$ cat config.mk
export PLATFORM = asap7
export DESIGN_NAME = key_amount_entry
export DESIGN_NICKNAME = d
export VERILOG_FILES = /design/src/rtl/key_amount_entry_pkg.sv /design/src/rtl/key_amount_entry_edge.sv /design/src/rtl/key_amount_entry.sv
export SDC_FILE = /design/constraint.sdc
export NUM_CORES = 1
export LEC_CHECK = 0
export ABC_AREA = 1
export ABC_CLOCK_PERIOD_IN_PS = 280
export BUFFER_PORTS_ARGS = -buffer_cell BUFx2_ASAP7_75t_R
export CAP_MARGIN = 20
export CELL_PAD_IN_SITES_DETAIL_PLACEMENT = 1
export CELL_PAD_IN_SITES_GLOBAL_PLACEMENT = 1
export CORE_ASPECT_RATIO = 0.9
export CORE_MARGIN = 2.5
export CORE_UTILIZATION = 41
export CORNER = BC
export CTS_CLUSTER_DIAMETER = 8
export CTS_CLUSTER_SIZE = 16
export DETAILED_ROUTE_END_ITERATION = 10
export GPL_ROUTABILITY_DRIVEN = 0
export GPL_TIMING_DRIVEN = 0
export PLACE_DENSITY_LB_ADDON = 0.3
export REMOVE_ABC_BUFFERS = 1
export SLEW_MARGIN = 20
export SYNTH_ARGS = -nofsm -noshare
export SYNTH_HDL_FRONTEND = slang
export SYNTH_SLANG_ARGS = --single-unit
$ cat constraint.sdc
# times in ps, capacitances in fF
create_clock -name clk -period 280 [get_ports clk]
set_input_delay 28 -clock clk [delete_from_list [all_inputs] [get_ports clk]]
set_output_delay 28 -clock clk [all_outputs]
set_load 0.5 [all_outputs]
$ cat src/rtl/key_amount_entry_pkg.sv
// Shared key codes and controller state encoding used by the keypad scanner,
// the amount-entry controller and the charge controller.
package key_amount_entry_pkg;

    localparam logic [3:0] KEY_MAX_DIGIT = 4'd9;
    localparam logic [3:0] KEY_START     = 4'd10;
    localparam logic [3:0] KEY_CLEAR     = 4'd11;
    localparam logic [3:0] KEY_CONFIRM   = 4'd12;

    typedef enum logic [1:0] {
        IDLE  = 2'd0,
        ENTRY = 2'd1,
        HOLD  = 2'd2
    } state_t;

    // Two BCD digits never exceed 99, so 7 bits cannot overflow.
    function automatic logic [6:0] bcd_to_bin(input logic [3:0] tens, input logic [3:0] ones);
        return 7'(tens) * 7'd10 + 7'(ones);
    endfunction

endpackage

$ cat src/rtl/key_amount_entry_edge.sv
// Rising-edge detector on the scanner's press level; one accept strobe per
// physical key press, with the key code passed through for that cycle.
module key_edge_detect
    import key_amount_entry_pkg::*;
(
    input  logic       clk,
    input  logic       rst_n,
    input  logic       press,
    input  logic [3:0] key_value,
    output logic       accept,
    output logic [3:0] key_sampled
);

    logic press_q;

    // Reset to 1 so a key still held through reset release is not taken.
    always_ff @(posedge clk or posedge rst_n) begin
        if (rst_n)
            press_q <= 1'b1;
        else
            press_q <= press;
    end

    assign accept      = press & ~press_q;
    assign key_sampled = key_value;

endmodule

$ cat src/rtl/key_amount_entry.sv
// Two-digit decimal charge-amount entry: keypad codes in, validated amount and
// one-cycle confirm/error strobes out.
//
// state | meaning
// IDLE  | waiting for the start key
// ENTRY | collecting up to two digits, clear/start/confirm arbitrated
// HOLD  | amount frozen for the charge controller until charge_done
module key_amount_entry
    import key_amount_entry_pkg::*;
#(
    parameter int MAX_AMOUNT = 20
) (
    input  logic       clk,
    input  logic       rst_n,
    input  logic [3:0] key_value,
    input  logic       press,
    input  logic       charge_done,
    output logic [6:0] amount,
    output logic [7:0] amount_bcd,
    output logic [1:0] digit_count,
    output logic       entry_active,
    output logic       confirm_pulse,
    output logic       error_pulse
);

    logic       accept;
    logic [3:0] key;

    state_t     state_q, state_d;
    logic [3:0] tens_q, tens_d;
    logic [3:0] ones_q, ones_d;
    logic [1:0] count_q, count_d;
    logic [6:0] amount_q, amount_d;
    logic       confirm_q, confirm_d;
    logic       error_q, error_d;

    logic is_digit;
    logic amount_ok;

    key_edge_detect u_edge (
        .clk         (clk),
        .rst_n       (rst_n),
        .press       (press),
        .key_value   (key_value),
        .accept      (accept),
        .key_sampled (key)
    );

    assign is_digit  = (key <= KEY_MAX_DIGIT);
    assign amount_ok = (amount_q != 7'd0) && (amount_q <= 7'(MAX_AMOUNT));

    always_ff @(posedge clk or posedge rst_n) begin
        if (rst_n)
            state_q <= IDLE;
        else
            state_q <= state_d;
    end

    always_comb begin
        state_d = state_q;
        case (state_q)
            IDLE:    if (accept && key == KEY_START) state_d = ENTRY;
            ENTRY:   if (accept && key == KEY_CONFIRM && amount_ok) state_d = HOLD;
            HOLD:    if (charge_done) state_d = IDLE;
            default: state_d = IDLE;
        endcase
    end

    // Digit registers and strobes; charge_done in HOLD has priority over keys
    // simply because keys are never looked at in HOLD.
    always_comb begin
        tens_d    = tens_q;
        ones_d    = ones_q;
        count_d   = count_q;
        confirm_d = 1'b0;
        error_d   = 1'b0;
        case (state_q)
            IDLE: begin
                if (accept && key == KEY_START) begin
                    tens_d  = 4'd0;
                    ones_d  = 4'd0;
                    count_d = 2'd0;
                end
            end
            ENTRY: begin
                if (accept) begin
                    if (is_digit) begin
                        if (count_q < 2'd2) begin
                            tens_d  = ones_q;
                            ones_d  = key;
                            count_d = count_q + 2'd1;
                        end
                    end else if (key == KEY_CLEAR || key == KEY_START) begin
                        tens_d  = 4'd0;
                        ones_d  = 4'd0;
                        count_d = 2'd0;
                    end else if (key == KEY_CONFIRM) begin
                        if (amount_ok) begin
                            confirm_d = 1'b1;
                        end else begin
                            error_d = 1'b1;
                            if (amount_q != 7'd0) begin
                                tens_d  = 4'd0;
                                ones_d  = 4'd0;
                                count_d = 2'd0;
                            end
                        end
                    end
                end
            end
            HOLD: begin
                if (charge_done) begin
                    tens_d  = 4'd0;
                    ones_d  = 4'd0;
                    count_d = 2'd0;
                end
            end
            default: begin
                tens_d  = 4'd0;
                ones_d  = 4'd0;
                count_d = 2'd0;
            end
        endcase
        amount_d = bcd_to_bin(tens_d, ones_d);
    end

    always_ff @(posedge clk or posedge rst_n) begin
        if (rst_n) begin
            tens_q    <= 4'd0;
            ones_q    <= 4'd0;
            count_q   <= 2'd0;
            amount_q  <= 7'd0;
            confirm_q <= 1'b0;
            error_q   <= 1'b0;
        end else begin
            tens_q    <= tens_d;
            ones_q    <= ones_d;
            count_q   <= count_d;
            amount_q  <= amount_d;
            confirm_q <= confirm_d;
            error_q   <= error_d;
        end
    end

    always_comb begin
        amount        = amount_q;
        amount_bcd    = {tens_q, ones_q};
        digit_count   = count_q;
        entry_active  = (state_q == ENTRY);
        confirm_pulse = confirm_q;
        error_pulse   = error_q;
    end

endmodule

$ cat asap7_excerpts/config.mk
# From asap7/config.mk (excerpt)
# The design's config.mk overrides what is set with ?=.
export DONT_USE_CELLS          = *x1p*_ASAP7* *xp*_ASAP7*
export DONT_USE_CELLS          += SDF* ICG*
export MIN_ROUTING_LAYER       ?= M2
export MIN_CLK_ROUTING_LAYER   ?= M4
export MAX_ROUTING_LAYER       ?= M7
$ cat asap7_excerpts/tech.lef
# From asap7/lef/asap7_tech_1x_201209.lef (excerpt)
LAYER M2
  TYPE ROUTING ;
  DIRECTION HORIZONTAL ;
  WIDTH 0.018 ;
  PITCH 0.045 0.036 ;
END M2
LAYER M3
  TYPE ROUTING ;
  DIRECTION VERTICAL ;
  PITCH 0.036 ;
  WIDTH 0.018 ;
END M3
LAYER M4
  TYPE ROUTING ;
  DIRECTION HORIZONTAL ;
  PITCH 0.048 ;
  WIDTH 0.024 ;
END M4
LAYER M5
  TYPE ROUTING ;
  DIRECTION VERTICAL ;
  PITCH 0.048 ;
  WIDTH 0.024 ;
END M5
LAYER M6
  TYPE ROUTING ;
  DIRECTION HORIZONTAL ;
  PITCH 0.064 ;
  WIDTH 0.032 ;
END M6
LAYER M7
  TYPE ROUTING ;
  DIRECTION VERTICAL ;
  PITCH 0.064 ;
  WIDTH 0.032 ;
  TYPE ROUTING ;
  DIRECTION VERTICAL ;
END M7
# From asap7/lef/asap7sc7p5t_28_R_1x_220121a.lef (excerpt)
SITE asap7sc7p5t
  CLASS CORE ;
  SIZE 0.054 BY 0.270 ;
END asap7sc7p5t
$ cat asap7_excerpts/setRC.tcl
# From asap7/setRC.tcl (excerpt)
# Resistance in kohm and capacitance in fF, per um of wire. Final timing uses extracted values instead.
set_layer_rc -layer M2 -resistance 4.62311E-02 -capacitance 1.84542E-01
set_layer_rc -layer M3 -resistance 3.63251E-02 -capacitance 1.53955E-01
set_layer_rc -layer M4 -resistance 2.03083E-02 -capacitance 1.89434E-01
set_layer_rc -layer M5 -resistance 1.93005E-02 -capacitance 1.71593E-01
set_layer_rc -layer M6 -resistance 1.18619E-02 -capacitance 1.76146E-01
set_layer_rc -layer M7 -resistance 1.25311E-02 -capacitance 1.47030E-01
set_wire_rc -signal -resistance 3.23151E-02 -capacitance 1.73323E-01
set_wire_rc -clock -resistance 5.13971E-02 -capacitance 1.44549E-01
$ cat asap7_excerpts/cells.lib
/* Excerpt of the cell library that the flow read, with its values unchanged. It holds, for a
   selection of cell families, the type with the most instances after synthesis (run 1). Some cells
   of the worst setup path after layout (run 1) are included. Delay tables are given for some arcs
   of that path. Where several tables fit an arc's edges, the slowest sets its delay; tables that
   set no delay on this path are left out. Further tables are examples, with their first few index
   points only. All files have the units and conditions of the first. Other cells, attributes and
   tables are omitted. */
/* asap7/lib/NLDM/asap7sc7p5t_AO_RVT_FF_nldm_211120.lib.gz */
library (asap7sc7p5t_AO_RVT_FF_nldm_211120) {
  delay_model : table_lookup;
  capacitive_load_unit (1,ff);
  leakage_power_unit : "1pW";
  time_unit : "1ps";
  voltage_unit : "1V";
  input_threshold_pct_fall : 50;
  input_threshold_pct_rise : 50;
  nom_temperature : 0;
  nom_voltage : 0.77;
  output_threshold_pct_fall : 50;
  output_threshold_pct_rise : 50;
  slew_lower_threshold_pct_fall : 10;
  slew_lower_threshold_pct_rise : 10;
  slew_upper_threshold_pct_fall : 90;
  slew_upper_threshold_pct_rise : 90;
  operating_conditions (PVT_0P77V_0C) {
    process : 1;
    temperature : 0;
    voltage : 0.77;
  }
  lu_table_template (delay_template_7x7_x1) {
    variable_1 : input_net_transition;
    variable_2 : total_output_net_capacitance;
  }
  cell (AOI21x1_ASAP7_75t_R) {
    area : 0.11664;
    pin (Y) {
      direction : output;
      function : "(!A1 * !B) + (!A2 * !B)";
      max_capacitance : 23.04;
      timing () {
        related_pin : "A2";
        timing_sense : negative_unate;
        timing_type : combinational;
        cell_rise (delay_template_7x7_x1) {
          index_1 ("5, 10, 20, 40, 80, 160, 320");
          index_2 ("0.36, 0.72, 1.44, 2.88, 5.76, 11.52, 23.04");
          values ( \
            "6.61904, 7.57595, 9.43794, 13.1391, 20.4504, 35.0378, 64.2007", \
            "7.76555, 8.77546, 10.6628, 14.3608, 21.6687, 36.3202, 65.4578", \
            "9.39493, 10.5845, 12.7651, 16.7629, 24.143, 38.7732, 67.8957", \
            "11.7534, 13.1869, 15.8286, 20.4805, 28.7235, 43.594, 72.5818", \
            "15.2158, 17.0023, 20.3459, 26.1667, 36.0269, 52.7429, 82.5106", \
            "20.6427, 22.9044, 27.1395, 34.3163, 46.5634, 66.3428, 100.886", \
            "29.273, 32.1719, 37.6842, 47.0505, 62.379, 87.3435, 128.041" \
          );
        }
      }
    }
    pin (A1) {
      direction : input;
      capacitance : 1.23979;
      rise_capacitance : 1.22328;
      fall_capacitance : 1.23979;
    }
    pin (A2) {
      direction : input;
      capacitance : 1.08977;
      rise_capacitance : 1.08884;
      fall_capacitance : 1.08977;
    }
    pin (B) {
      direction : input;
      capacitance : 1.24162;
      rise_capacitance : 1.24162;
      fall_capacitance : 1.23913;
    }
  }
}
/* asap7/lib/NLDM/asap7sc7p5t_INVBUF_RVT_FF_nldm_220122.lib.gz */
library (asap7sc7p5t_INVBUF_RVT_FF_nldm_211120) {
  lu_table_template (delay_template_7x7_x1) {
    variable_1 : input_net_transition;
    variable_2 : total_output_net_capacitance;
  }
  cell (BUFx3_ASAP7_75t_R) {
    area : 0.08748;
    pin (Y) {
      direction : output;
      function : "A";
      max_capacitance : 92.16;
      timing () {
        related_pin : "A";
        timing_sense : positive_unate;
        timing_type : combinational;
        cell_fall (delay_template_7x7_x1) {
          index_1 ("5, 10, 20, 40, 80, 160, 320");
          index_2 ("1.44, 2.88, 5.76, 11.52, 23.04, 46.08, 92.16");
          values ( \
            "12.1753, 13.7857, 16.5021, 21.2998, 30.376, 48.2728, 83.9723", \
            "13.7892, 15.4008, 18.1104, 22.91, 31.9999, 49.9048, 85.5989", \
            "16.8735, 18.4813, 21.196, 26.0084, 35.091, 52.977, 88.6855", \
            "21.4569, 23.1935, 26.0286, 30.9357, 40.0614, 57.9568, 93.6266", \
            "27.9178, 29.7985, 32.795, 37.8172, 47.0131, 64.9496, 100.498", \
            "36.7644, 38.8452, 42.1467, 47.4446, 56.6964, 74.5096, 110.114", \
            "49.6091, 51.953, 55.6697, 61.3955, 71.0156, 88.8578, 124.479" \
          );
        }
      }
    }
    pin (A) {
      direction : input;
      capacitance : 0.693513;
      rise_capacitance : 0.693366;
      fall_capacitance : 0.693513;
    }
  }
  cell (INVx1_ASAP7_75t_R) {
    area : 0.04374;
    leakage_power () {
      value : 32.6162;
    }
    pin (Y) {
      direction : output;
      function : "!A";
      max_capacitance : 46.08;
    }
    pin (A) {
      direction : input;
      capacitance : 0.683716;
      rise_capacitance : 0.683678;
      fall_capacitance : 0.683716;
    }
  }
}
/* asap7/lib/NLDM/asap7sc7p5t_SIMPLE_RVT_FF_nldm_211120.lib.gz */
library (asap7sc7p5t_SIMPLE_RVT_FF_nldm_250407) {
  lu_table_template (delay_template_7x7) {
    variable_1 : input_net_transition;
    variable_2 : total_output_net_capacitance;
  }
  cell (FAx1_ASAP7_75t_R) {
    area : 0.20412;
    pin (CON) {
      direction : output;
      function : "(!A * !B) + (!A * !CI) + (!B * !CI)";
      max_capacitance : 46.08;
      timing () {
        related_pin : "B";
        timing_sense : negative_unate;
        timing_type : combinational;
        when : "(A * !CI)";
        cell_fall (delay_template_7x7) {
          index_1 ("5, 10, 20, 40, 80, 160, 320");
          index_2 ("0.72, 1.44, 2.88, 5.76, 11.52, 23.04, 46.08");
          values ( \
            "12.1861, 15.2073, 21.0889, 32.6636, 55.6638, 101.554, 193.231", \
            "13.5649, 16.6264, 22.5406, 34.1489, 57.1813, 103.072, 194.743", \
            "16.4631, 19.5495, 25.5166, 37.1757, 60.2426, 106.16, 197.9", \
            "20.6092, 24.6017, 31.4497, 43.2832, 66.3856, 112.353, 204.113", \
            "25.8589, 31.0732, 40.0173, 54.7213, 78.7286, 124.796, 216.546", \
            "32.4544, 39.1303, 50.9079, 70.1177, 100.903, 149.663, 241.499", \
            "40.5591, 49.2932, 64.423, 89.4642, 129.897, 192.978, 291.575" \
          );
        }
      }
    }
    pin (SN) {
      direction : output;
      function : "(A * B * !CI) + (A * !B * CI) + (!A * B * CI) + (!A * !B * !CI)";
      max_capacitance : 46.08;
    }
    pin (A) {
      direction : input;
      capacitance : 2.04328;
      rise_capacitance : 2.04328;
      fall_capacitance : 2.0414;
    }
    pin (B) {
      direction : input;
      capacitance : 2.24198;
      rise_capacitance : 2.23871;
      fall_capacitance : 2.24198;
    }
    pin (CI) {
      direction : input;
      capacitance : 1.65129;
      rise_capacitance : 1.64904;
      fall_capacitance : 1.65129;
    }
  }
  cell (NAND2x1_ASAP7_75t_R) {
    area : 0.08748;
    cell_leakage_power : 73.0228;
    leakage_power () {
      value : 73.0228;
    }
    pin (Y) {
      direction : output;
      function : "(!A) + (!B)";
      max_capacitance : 46.08;
    }
    pin (A) {
      direction : input;
      capacitance : 1.07898;
      rise_capacitance : 1.07898;
      fall_capacitance : 1.04531;
    }
    pin (B) {
      direction : input;
      capacitance : 1.08055;
      rise_capacitance : 1.07894;
      fall_capacitance : 1.08055;
    }
  }
}
/* asap7/lib/NLDM/asap7sc7p5t_SEQ_RVT_FF_nldm_220123.lib */
library (asap7sc7p5t_SEQ_RVT_FF_nldm_220123) {
  power_lut_template (passive_power_template_7x1) {
    variable_1 : input_transition_time;
  }
  cell (DFFASRHQNx1_ASAP7_75t_R) {
    area : 0.37908;
    leakage_power () {
      value : 190.671;
    }
    pin (QN) {
      direction : output;
      function : "IQN";
      max_capacitance : 46.08;
    }
    pin (CLK) {
      direction : input;
      capacitance : 0.503152;
      rise_capacitance : 0.503152;
      fall_capacitance : 0.502958;
      internal_power () {
        when : "(!D * !RESETN * !SETN * !QN)";
        rise_power (passive_power_template_7x1) {
          index_1 ("5, 10, 20");
          values ( \
            "0.3345, 0.32966, 0.324972" \
          );
        }
      }
    }
    pin (D) {
      direction : input;
      capacitance : 0.623429;
      rise_capacitance : 0.623429;
      fall_capacitance : 0.620511;
    }
    pin (RESETN) {
      direction : input;
      capacitance : 0.802909;
      rise_capacitance : 0.802909;
      fall_capacitance : 0.800303;
    }
    pin (SETN) {
      direction : input;
      capacitance : 1.16446;
      rise_capacitance : 1.16211;
      fall_capacitance : 1.16446;
    }
    ff (IQN,IQNN) {
      clear : "!SETN";
      clocked_on : "CLK";
      next_state : "!D";
      preset : "!RESETN";
    }
  }
}
Word-level counts from Yosys, hierarchy flattened
Index checks and enable logic that the tools add are counted.
W data, S select, Z words.
{"block": "word_totals", "regBits": 22, "latchBits": 0, "ram_bits": 0, "rom_bits": 0, "output_inout_bits": 20, "elab_cells": 83, "memories": 0}
{"block": "op_classes", "n_addsub": 2, "mul": 1, "div": 0, "magnitude_cmp": 3, "eq_ne": 13, "n_shift": 0, "mux": 45, "bitwise_logic": 2, "reduce_logical": 9}
{"operator": "$mux W4", "count": 18}
{"operator": "$pmux W4 S3", "count": 2}
{"operator": "$mux W2", "count": 11}
{"operator": "$eq A4 B4 Y1 const B", "count": 3}
{"operator": "$mux W1", "count": 12}
{"operator": "$pmux W2 S3", "count": 2}
{"operator": "$ne A4 B1 Y1 const B", "count": 2}
{"operator": "$add A7 B4 Y7", "count": 1}
{"operator": "$le A7 B5 Y1 const B", "count": 1}
{"operator": "$reduce_and A7 Y1", "count": 1}
{"operator": "$reduce_bool A7 Y1", "count": 1}
{"operator": "$mul A4 B3 Y6 const B", "count": 1}
{"operator": "$le A4 B4 Y1 const B", "count": 1}
{"operator": "$logic_and A1 B1 Y1", "count": 4}
{"operator": "$ne A2 B1 Y1 const B", "count": 2}
{"operator": "$ne A2 B2 Y1 const B", "count": 2}
{"operator": "$ne A4 B3 Y1 const B", "count": 1}
{"operator": "$ne A3 B2 Y1 const B", "count": 1}
{"operator": "$reduce_and A3 Y1", "count": 1}
{"operator": "$add A2 B1 Y2 const B", "count": 1}
{"operator": "$eq A2 B1 Y1 const B", "count": 1}
{"operator": "$eq A2 B2 Y1 const B", "count": 1}
{"operator": "$logic_not A2 Y1", "count": 1}
{"operator": "$lt A2 B2 Y1 const B", "count": 1}
{"operator": "3 further kinds", "count": 3}

Longest topological paths before layout
Gate-level depths: netlist (run 1).
{"block": "depth", "word_depth": 10, "mapped_depth": 15, "mapped_depth_nobuf": 14}

By module
A second synthesis (run 1) with hierarchy kept.
{"block": "hier_totals", "cells_unflattened": 163, "hier_area_um2": 21.185}
{"mod": "key_amount_entry", "instances": 1, "cells_each": 155, "area_each_um2": 20.281, "seq_area_each_um2": 7.582}
{"mod": "key_edge_detect", "instances": 1, "cells_each": 8, "area_each_um2": 0.904, "seq_area_each_um2": 0.379}

Worst setup path after synthesis (run 1)
OpenSTA, ideal clock, no wires.
{"block": "synth_path", "path_type": "register to register", "startpoint": "register state_q[1]", "endpoint": "register amount_q[6], in the netlist amount[6]", "setup_time_ps": 14.9, "t_arrival_ps": 303.1, "path_slack_ps": -38.0, "path_stages_with_launch": 16, "n_path_buf": 1, "path_cell_list": "DFFASRHQNx1 -> INVx2 -> NOR2x2 -> NAND3x1 -> INVx2 -> NOR2x2 -> OAI21x1 -> AO32x1 -> BUFx2 -> AND2x2 -> FAx1 -> INVx1 -> MAJx2 -> NAND2x2 -> OAI21x1 -> NAND2x2"}
{"block": "synth_between", "elab_cells_between_ends": 7}
{"item": "start: declaration", "line": "key_amount_entry.sv:29", "source": "state_t state_q, state_d;"}
{"item": "start signal: assignment", "line": "key_amount_entry.sv:56", "source": "state_q <= state_d;"}
{"item": "$eq A2 B2 Y1, or another cell as far along", "line": "key_amount_entry.sv:77", "source": "case (state_q)"}
{"item": "$pmux W4 S3 (*)", "line": "key_amount_entry.sv:77"}
{"item": "via ones_d[1]", "line": "key_amount_entry.sv:31", "source": "logic [3:0] ones_q, ones_d;"}
{"item": "$add A7 B4 Y7 (*)", "line": "key_amount_entry_pkg.sv:18", "source": "return 7'(tens) * 7'd10 + 7'(ones);"}
{"item": "via amount_d[6]", "line": "key_amount_entry.sv:33", "source": "logic [6:0] amount_q, amount_d;"}
{"item": "end signal: assignment", "line": "key_amount_entry.sv:139", "source": "amount_q <= amount_d;"}
{"item": "end: declaration", "line": "key_amount_entry.sv:33"}
Mark *: on every way through the listed nets, which the timed path passes. The rest lies on a longest branch.
A chain may end at the register's enable or synchronous reset.

Worst setup path in the final report (run 1)
Ends and elaborated chain as after synthesis.

Cells and area after synthesis (run 1), for the excerpt's cell types
{"cell": "INVx1", "count": 39, "total_area_um2": 1.706}
{"cell": "DFFASRHQNx1", "count": 21, "total_area_um2": 7.961}
{"cell": "NAND2x1", "count": 18, "total_area_um2": 1.575}
{"cell": "AOI21x1", "count": 6, "total_area_um2": 0.700}
{"cell": "FAx1", "count": 2, "total_area_um2": 0.408}
{"cell": "BUFx3", "count": 1, "total_area_um2": 0.087}
{"cell": "other types (32)", "count": 105, "total_area_um2": 12.028}
{"cell": "all cells", "count": 192, "total_area_um2": 24.465}

Worst setup path after layout (run 1), arc by arc
With extracted wires. A load is pins plus wire; the timer also models wire resistance, so a delay can differ from the table's value at that load.
{"block": "layout_launch", "path_type": "register to register", "launch_clock_arrival_ps": 35.9}
{"cell": "DFFASRHQNx1", "pins": "CLK -> QN", "edges": "rise -> fall", "input_wire_delay_ps": 0.0, "in_slew_ps": 29.9, "load_cap_fF": 2.52, "cell_delay_ps": 51.3}
{"cell": "INVx2", "pins": "A -> Y", "edges": "fall -> rise", "input_wire_delay_ps": 0.5, "in_slew_ps": 25.6, "load_cap_fF": 3.68, "cell_delay_ps": 13.5}
{"cell": "BUFx6f", "pins": "A -> Y", "edges": "rise -> rise", "input_wire_delay_ps": 0.4, "in_slew_ps": 17.5, "load_cap_fF": 3.80, "cell_delay_ps": 15.1}
{"cell": "NOR3x2", "pins": "A -> Y", "edges": "rise -> fall", "input_wire_delay_ps": 0.3, "in_slew_ps": 7.6, "load_cap_fF": 1.68, "cell_delay_ps": 7.9}
{"cell": "AOI21x1", "pins": "A2 -> Y", "edges": "fall -> rise", "input_wire_delay_ps": 0.1, "in_slew_ps": 16.0, "load_cap_fF": 3.13, "cell_delay_ps": 16.3}
{"cell": "NOR2x2", "pins": "A -> Y", "edges": "rise -> fall", "input_wire_delay_ps": 0.3, "in_slew_ps": 24.5, "load_cap_fF": 2.26, "cell_delay_ps": 12.8}
{"cell": "OAI21x1", "pins": "B -> Y", "edges": "fall -> rise", "input_wire_delay_ps": 0.2, "in_slew_ps": 13.7, "load_cap_fF": 2.28, "cell_delay_ps": 9.3}
{"cell": "BUFx3", "pins": "A -> Y", "edges": "rise -> rise", "input_wire_delay_ps": 0.1, "in_slew_ps": 20.4, "load_cap_fF": 1.68, "cell_delay_ps": 16.1}
{"cell": "AO32x1", "pins": "B1 -> Y", "edges": "rise -> rise", "input_wire_delay_ps": 0.3, "in_slew_ps": 7.2, "load_cap_fF": 3.13, "cell_delay_ps": 25.5}
{"cell": "FAx1", "pins": "B -> CON", "edges": "rise -> fall", "input_wire_delay_ps": 0.2, "in_slew_ps": 24.0, "load_cap_fF": 1.63, "cell_delay_ps": 21.4}
{"cell": "BUFx3", "pins": "A -> Y", "edges": "fall -> fall", "input_wire_delay_ps": 0.1, "in_slew_ps": 30.8, "load_cap_fF": 3.28, "cell_delay_ps": 21.3}
{"cell": "MAJx2", "pins": "C -> Y", "edges": "fall -> fall", "input_wire_delay_ps": 0.2, "in_slew_ps": 9.7, "load_cap_fF": 1.37, "cell_delay_ps": 20.6}
{"cell": "NOR2x1", "pins": "B -> Y", "edges": "fall -> rise", "input_wire_delay_ps": 0.2, "in_slew_ps": 8.6, "load_cap_fF": 1.43, "cell_delay_ps": 8.9}
{"cell": "NAND3x1", "pins": "B -> Y", "edges": "rise -> fall", "input_wire_delay_ps": 0.1, "in_slew_ps": 12.2, "load_cap_fF": 2.22, "cell_delay_ps": 10.9}
{"cell": "NAND2x2", "pins": "A -> Y", "edges": "fall -> rise", "input_wire_delay_ps": 0.2, "in_slew_ps": 15.7, "load_cap_fF": 0.74, "cell_delay_ps": 9.9}
{"block": "layout_path_end", "t_arrival_ps": 300.0, "required_ps": 302.4, "path_slack_ps": 2.4}

==> metrics, run 1 <==
DP Area=28.4 um2; most frequent cells in the layout=39 x INVx1, 32 x BUFx2, 21 x DFFASRHQNx1, 21 x TIEHIx1, 18 x NAND2x1; Leak Pwr=about 17 nW; Mean Syn Cell Area=about 0.13 um2; RSZ-0062 raised after global routing=yes; DRC viols=0; Crit path required time=between 300 and 400 ps; Max transition margin=57.0%; Skew-Pair Late Insertion Delay=approximately 36 ps; fin. max-slew vios=0; power per cell area=19900 mW/mm2; Top Ports=28; vias in the first global route=1758; M4 usage=1.39%; MaxCap Viol Count=0; most common cell after layout, fill and taps aside=INVx1; Initial Utilization=a little over two fifths; Worst EP arrival=approximately 300 ps; Final Cycle Share=99.1%; setup TNS=0 ps; mapped cell area=24.5 um2; DP HPWL=430 um; vias per cell=5.77; Hold Vio Cnt, Final=0; fmax=3.60 GHz; CTS H-tree depth=1; CTS tree=done; total chip power=0.611 mW; Vias=between 1500 and 2000; M3 usage=8.58%; Design Area, Final=30.8 um2; chip width=13.1 um; clock sinks=21; CP max FO=3; total routed wirelength=551 um; Synth Register Bits=21; kind of critical path=flop to flop; All-Layer GR Usage=4.17%; Max clock buf depth=2; GR peak layer=M2; Final Skew=just over 4 ps; WL/cell=1.78 um; crit path capture type=flop; Die H=12.3 um; r2r setup slk=2 ps; row count=26; Synth warnings=1; final setup fails=0; die area=162 um2; core area=about 57 um2; Period minus WS final=278 ps; worst reg2reg startpoint=state_q[1]; CTS Buf Count=3; worst min-delay path startpoint=press; status=complete, no violations; clock slew at reported path FFs=about 30 ps; Final nets=269; Area growth syn-to-layout=25.7%; largest net degree at the start of global routing=22; synthesized instance count=between 150 and 200; worst hold stages=2; reg2reg end=amount[6]; clock tree root buffer cell=BUFx2; starting DRC count in detailed routing=36; HP Class=primary input to flop; drt pass-1 iters=2; antenna diode count=0; type of origin of the critical path=flop; Slew @ Worst Pin=137 ps; ANT nets after route=0; Worst Hold End=u_edge.press_q; VDD IR max=about 3.8 mV; M2 Track Usage GR=9.20%; reg2reg path depth=14; grt ovf=0; Seq/Total Area, Yosys=32.5%; first-pass GRT wire length=between 800 and 900 um; port buffer count=27; share of layout cells above drive strength 1=37.6%; Synth cell types=38
layer usage:
layer,vias up,wire (um)
M1,696,-
M2,1003,222
M3,77,275
M4,14,40
M5,0,13
M6,0,0
M7,-,0
state kept, by name, summed over array words and instances, names as in the netlist:
register / flops
tens_q: 4
error_pulse: 1
confirm_pulse: 1
state_q: 2
digit_count: 2
ones_q: 3
amount: 7
u_edge.press_q: 1
logic make-up after synthesis:
family | Yosys count | share of synthesized area, %
simple gates | 69 | 31.3
buf+inv | 54 | 11.4
compound gates | 37 | 17.8
flops | 21 | 32.5
xor+xnor | 6 | 3.99
fa+ha+maj | 4 | 2.74
other cells | 1 | 0.179
power by group:
part	leakage [nW]	internal, mW	switching, mW	total, mW
sequential	2.19	0.127	0.0250	0.152
clock	0.174	0.0192	0.0368	0.0560
combinational	15.0	0.177	0.225	0.402
area by class of cell:
type	count	area (um2)
well taps	52	1.52
clock buffers	4	0.292
repair buffers	46	3.73
inverters	50	2.42
tie cells	21	0.919
flip-flops and latches	21	7.96
fillers	430	26.1
multi-input cells	116	13.9
through the flow:
step           util, %  cells  hold WS, ps  worst slack, ps
3_3_place_gp      50.0    287         32.3            -67.5
3_5_place_dp      50.0    287         32.2            -67.7
5_1_grt           54.1    310         1.55            -7.92
6_report          54.1    310         1.77             2.43
2_1_floorplan        -    208         18.0            -42.0
4_1_cts           52.7    305         1.26             3.32
what timing repair did:
action,4_1_cts,5_1_grt
pin swaps,5,12
endpoints found under the setup margin,5,3
hold endpoints to repair,1,0
setup buffers,13,5
hold buffers,1,0
gates resized for setup,1,4
cells in the mapped netlist (all sizes together):
master      n  share of area [%]
OA211       1               0.48
AND4        2               0.89
AO31        1               0.95
BUF         4                1.5
AOI21       6                2.9
AND5        1               0.48
OA21        1               0.42
INV        50                9.9
NOR2       20                8.8
AO32        3                1.4
MAJ         2                1.1
AND2        9                3.5
AOI22       1               0.60
NAND3       6                4.5
AO21        6                2.1
DFFASRHQN  21                 33
AO22        1               0.54
NAND2      24                 10
XOR2        5                3.3
TIEHI       1               0.18
AND3        3                1.1
NOR3        2                1.3
FA          2                1.7
AOI211      1               0.72
XNOR2       1               0.66
OR4         2               0.83
OAI21      16                7.6
worst max-delay path: stages (launching register included):
cell and delay, ps:
DFFASRHQNx1 51, INVx2 14, BUFx6f 15, NOR3x2 8, AOI21x1 16, NOR2x2 13, OAI21x1 9, BUFx3 16
AO32x1 26, FAx1 21, BUFx3 21, MAJx2 21, NOR2x1 9, NAND3x1 11, NAND2x2 10
worst max path at each step:
stage,start,to,slack (ps),cells after the start
2_1_floorplan,state_q[1],amount[6],-42,14
3_3_place_gp,state_q[1],amount[6],-68,14
3_5_place_dp,state_q[1],amount[6],-68,14
4_1_cts,state_q[1],amount[6],3,14
5_1_grt,state_q[1],amount[6],-8,14
6_report,state_q[1],amount[6],2,14
Power figures use the tool's default switching activity.
==> run 2, diff against run 1 <==
--- a/config.mk
+++ b/config.mk
@@ -17,3 +17,3 @@
 export CORNER = BC
-export CTS_CLUSTER_DIAMETER = 8
+export CTS_CLUSTER_DIAMETER = 30
 export CTS_CLUSTER_SIZE = 16
==> constraint.sdc (replaced) <==
# times in ps, capacitances in fF
create_clock -name clk -period 280 [get_ports clk]
set_input_delay 14 -clock clk [delete_from_list [all_inputs] [get_ports clk]]
set_output_delay 14 -clock clk [all_outputs]
set_load 0.5 [all_outputs]
==> run 2 against run 1 <==
Global-route usage about the same. First-iteration DRC count increased by 19%. Final cell count increased by 0.32%. Flip-flop and latch count unchanged. Maximum frequency increased by 0.15%. Wire length increased by 0.54%. Combinational power about the same.
==> metrics, run 2 (synthesis gave the netlist of run 1 again) <==
placed insts=287 (unchanged); PnR worst setup slack=2.84 ps (+0.407 ps); Period minus WS final=277 ps (-0.407 ps); Leak Pwr=17.4 nW (+0.25%); setup TNS=0 ps (unchanged); reg2reg end=amount[6]; most used cell, CP=BUFx3; Slowest cell on crit path=DFFASRHQNx1; worst hold stages=3 (+1); CP peak stage delay=51 ps (about the same); # fillers=429 (-0.23%); All-Layer GR Usage=4.17% (+0.0042 points); number of flip-flops in the largest register=7 (unchanged); DRC viols=0 (unchanged); crit path capture type=flop; total chip power=0.611 mW (about the same); r2r setup slk=3 ps (about the same); clock sinks=21 (unchanged); CTS H-tree depth=1 (unchanged); DP Area=28.4 um2 (unchanged); row count=26 (unchanged); Crit path required time=302 ps (about the same); MaxCap Viol Count=0 (unchanged); vias in the first global route=1763 (+0.28%); VDD IR max=3.76 mV (about the same); final setup fails=0 (unchanged); largest net degree at the start of global routing=22 (unchanged); crit path cell chain=INVx2 -> BUFx6f -> NOR3x2 -> AOI21x1 -> NOR2x2 -> OAI21x1 -> BUFx3 -> AO32x1 -> FAx1 -> BUFx3 -> MAJx2 -> NOR2x1 -> NAND3x1 -> NAND2x2; Slew @ Worst Pin=138 ps (+0.279 ps); DP HPWL=430 um (unchanged); fmax=3.61 GHz (+0.15%); WL/cell=1.78 um (+0.22%); fin. max-slew vios=0 (unchanged); status=complete, no violations; Storage cell area=7.96 um2 (unchanged); Top Ports=28 (unchanged); most common cell after layout, fill and taps aside=INVx1; type of origin of the critical path=flop; starting DRC count in detailed routing=43 (+19%); RSZ-0062 raised after global routing=yes; Final Skew=3.89 ps (-0.215 ps); first-pass GRT wire length=883 um (+0.23%); CTS tree=done; chip width=13.1 um (unchanged); clock tree root buffer cell=BUFx2; Final nets=270 (+0.37%); kind of critical path=flop to flop; fin cells=311 (+0.32%); Max transition margin=57.0% (-0.087 points); crit-path leading delay family=buffers and inverters; number of cells on the critical path=14 (unchanged); Buf+Inv Stages, Crit Path=4 (unchanged); Skew-Pair Late Insertion Delay=36 ps (about the same); ANT nets after route=0 (unchanged); share of layout cells above drive strength 1=37.8% (+0.24 points); Die H=12.3 um (unchanged); HP Class=primary input to flop; Worst Hold End=u_edge.press_q; antenna diode count=0 (unchanged); worst min-delay path startpoint=press; CTS Buf Count=3 (unchanged); Vias=1813 (+1.3%); Area growth syn-to-layout=26.0%; core area=56.9 um2 (unchanged); Worst EP arrival=300 ps (about the same); port buffer count=27 (unchanged); pre-CTS WS=-67.7 ps (unchanged); Final Cycle Share=99.0% (-0.15 points); clock slew at reported path FFs=30 ps (about the same); Hold Vio Cnt, Final=0 (unchanged); power per cell area=19800 mW/mm2 (-0.21%); multi-input logic area=13.9 um2 (unchanged); die area=162 um2 (unchanged); CP max FO=3 (unchanged); Max clock buf depth=2 (unchanged); grt ovf=0 (unchanged); most frequent cells in the layout=39 x INVx1, 33 x BUFx2, 21 x DFFASRHQNx1, 21 x TIEHIx1, 18 x NAND2x1; worst reg2reg startpoint=state_q[1]; vias per cell=5.83 (+0.96%); Initial Utilization=43.0% (unchanged); drt pass-1 iters=2 (unchanged); reg2reg path depth=14 (unchanged); Design Area, Final=30.8 um2 (+0.24%); total routed wirelength=554 um (+0.54%)
## run 2: metal layers
metal | track usage [%] | routed length (um)
M7 | 0 | 0
M6 | 0 | 0
M5 | 0.884 | 13
M4 | 1.39 | 42
M3 | 8.60 | 276
M2 | 9.20 | 222
## run 2: worst max-delay path by stage
stage / end / from / slack (ps)
floorplan: amount[6] / state_q[1] / -42
detailed placement: amount[6] / state_q[1] / -68
finish: amount[6] / state_q[1] / 3
global route: amount[6] / state_q[1] / -8
global placement: amount[6] / state_q[1] / -68
CTS: amount[6] / state_q[1] / 3
## run 2: layout make-up
class / count / area share, %
multi-input combinational: 116 / 45.2
inverter: 50 / 7.85
sequential: 21 / 25.8
clock buffer: 4 / 0.946
timing repair buffer: 47 / 12.3
tie: 21 / 2.98
tap: 52 / 4.92
## run 2: where the power goes
part	switching (mW)	total, mW	internal [mW]
Clock	0.0365	0.0557	0.0192
Combinational	0.225	0.403	0.178
Sequential	0.0250	0.152	0.127
Total	0.287	0.611	0.324
## run 2: repair_timing
action                                  4_1_cts  5_1_grt
endpoints found under the setup margin        5        3
hold endpoints to repair                      1        0
setup buffers                                13        5
pin swaps                                     5       12
resized for setup                             1        4
gates cloned                                  0        0
hold buffers                                  2        0
## run 2: metrics by stage
step           util [%]  hold slack [ps]
6_report           54.2             2.82
4_1_cts            52.8             1.19
2_1_floorplan         -             4.03
3_3_place_gp       50.0             18.3
5_1_grt            54.2             3.06
3_5_place_dp       50.0             18.2
## run 2: worst min-delay path, stage by stage
cell   delay, ps
BUFx2         10
BUFx2         15
BUFx2         14
==> run 3, diff against run 2 <==
- ABC_CLOCK_PERIOD_IN_PS: 280 -> 328
- CORE_UTILIZATION: 41 -> 49
- clock period: 280 -> 328 ps (I/O delays scaled with it)
==> run 3 against run 2 <==
Register-to-register slack better by 19 ps. Utilization is 7.0 points higher. Largest power group unchanged. Final cell count is 5.5% lower.
==> metrics, run 3 (synthesis gave the netlist of run 1 again) <==
Initial Utilization=51.0% (+8.0 points); DP HPWL=429 um (-0.16%); most frequent cells in the layout=39 x INVx1, 32 x BUFx2, 21 x DFFASRHQNx1, 21 x TIEHIx1, 18 x NAND2x1; pre-CTS WS=-23.3 ps (+44.4 ps); share of layout cells above drive strength 1=33.7% (-4.1 points); number of flip-flops in the largest register=7 (unchanged); crit path cell chain=INVx2 -> NOR2x2 -> NAND3x1 -> INVx2 -> NOR2x2 -> OAI21x1 -> AO32x1 -> AND2x2 -> FAx1 -> INVx1 -> MAJx2 -> NAND2x2 -> OAI21x1 -> NAND2x2; vias per cell=5.71 (-2.1%); worst hold stages=2 (-1); first-pass GRT wire length=833 um (-5.7%); DRC viols=0 (unchanged); worst reg2reg startpoint=state_q[1]; Crit path required time=351 ps (+49 ps); Die H=11.7 um (-5.1%); Storage cell area=7.96 um2 (unchanged); total chip power=0.495 mW (-19%); Max transition margin=57.9% (+0.92 points); CP max FO=7 (+4); status=complete, no violations; clock sinks=21 (unchanged); fin. max-slew vios=0 (unchanged); row count=24 (-7.7%); crit path capture type=flop; length of routed M4 wiring=38 um (-9.5%); clock slew at reported path FFs=28 ps (about the same); worst setup path startpoint=state_q[1]; die area=146 um2 (-10%); Worst Hold End=ones_q[1]; Slew @ Worst Pin=135 ps (-2.93 ps); core area=47.9 um2 (-16%); reg2reg end=amount[6]; clock tree root buffer cell=BUFx2; CTS tree=done; WL M3=255 um (-7.6%); Area growth syn-to-layout=20.0%; VDD IR max=3.05 mV (-19%); Buf+Inv Stages, Crit Path=3 (-1); PnR worst setup slack=22.3 ps (+19.5 ps); grt ovf=0 (unchanged); Worst EP arrival=329 ps (+29 ps); kind of critical path=flop to flop; Skew-Pair Late Insertion Delay=35 ps (about the same); crit-path leading delay family=simple AND/OR/NAND/NOR gates; vias in the first global route=1698 (-3.7%); Leak Pwr=16.1 nW (-7.8%); drt pass-1 iters=2 (unchanged); worst min-delay path startpoint=key_value[1]; cts repair resizes=0 (-1); fmax=3.27 GHz (-9.3%); chip width=12.4 um (-5.3%); Top Ports=28 (unchanged); ANT nets after route=0 (unchanged); Slowest cell on crit path=DFFASRHQNx1; r2r setup slk=22 ps (+19 ps); # fillers=368 (-14%); M2 Routed Length=193 um (-13%); Final Cycle Share=93.2% (-5.8 points); Hold Vio Cnt, Final=0 (unchanged); final setup fails=0 (unchanged); reg2reg path depth=14 (unchanged); Vias=1678 (-7.4%); antenna diode count=0 (unchanged); RSZ-0062 raised after global routing=no; Final Skew=3.19 ps (-0.694 ps); CP peak stage delay=51 ps (about the same); total routed wirelength=508 um (-8.3%); Period minus WS final=306 ps (+28.5 ps); Max clock buf depth=2 (unchanged); MaxCap Viol Count=0 (unchanged); port buffer count=27 (unchanged); starting DRC count in detailed routing=16 (-63%); HP Class=primary input to flop; All-Layer GR Usage=4.46% (+0.29 points); multi-input logic area=13.7 um2 (-1.9%); power per cell area=16900 mW/mm2 (-15%); CTS H-tree depth=1 (unchanged); Final nets=257 (-4.8%); type of origin of the critical path=flop; most common cell after layout, fill and taps aside=INVx1; WL/cell=1.73 um (-3.0%); CTS Buf Count=3 (unchanged); largest net degree at the start of global routing=22 (unchanged)
[run 3: cell count changes in the layout (fill, tap and decap cells not counted)]
cell	delta
BUFx2	-1
NAND3x2	-1
NAND3x1	+1
NOR3x1	+1
BUFx12	+1
NOR3x2	-1
BUFx6f	-2
BUFx3	-11
[run 3: how the worst max path moves through the flow]
stage                           end  cells after the start
after floorplan           amount[6]                     14
after global placement    amount[6]                     14
final                     amount[6]                     14
after CTS                 amount[6]                     14
after global routing      amount[6]                     14
after detailed placement  amount[6]                     14
[run 3: per-stage QoR]
stage	cell area (um2)	hold WS, ps	util (%)	instances	setup TNS (ps)
final	29.4	3.65	61.3	294	0
after global routing	29.4	3.31	61.3	294	0
after CTS	29.3	2.97	61.1	293	0
after detailed placement	28.3	20.9	59.1	283	-48.3
after global placement	28.3	20.7	59.1	283	-38.5
after floorplan	25.0	6.43	-	208	0
[run 3: power breakdown]
group	switching (mW)	internal [mW]
Sequential	0.0232	0.109
Clock	0.0315	0.0332
Combinational	0.177	0.121
Total	0.232	0.263
[run 3: area by class of cell]
cell class	count	share of cell area, %
clock buffer	4	1.54
inverter	50	8.24
multi-input combinational	116	46.5
sequential	21	27.1
tap	48	4.77
tie	21	3.13
timing repair buffer	34	8.69
[run 3: what timing repair did]
item / in CTS / in global routing
pin swaps: 1 / 1
setup buffers: 4 / 1
cloned: 0 / 0
setup endpoints to repair: 3 / 2
endpoints found under the hold margin: 1 / 0
hold buffers: 2 / 0
[run 3: layer usage]
layer  track usage (%)  vias to the layer above  share of wire (%)
M1                   -                      673                  -
M2                9.20                      916                 38
M3                9.39                       67                 50
M4                1.50                       22                7.5
M5                1.43                        0                4.1
M6                   0                        0                  0
M7                   0                        -                  0
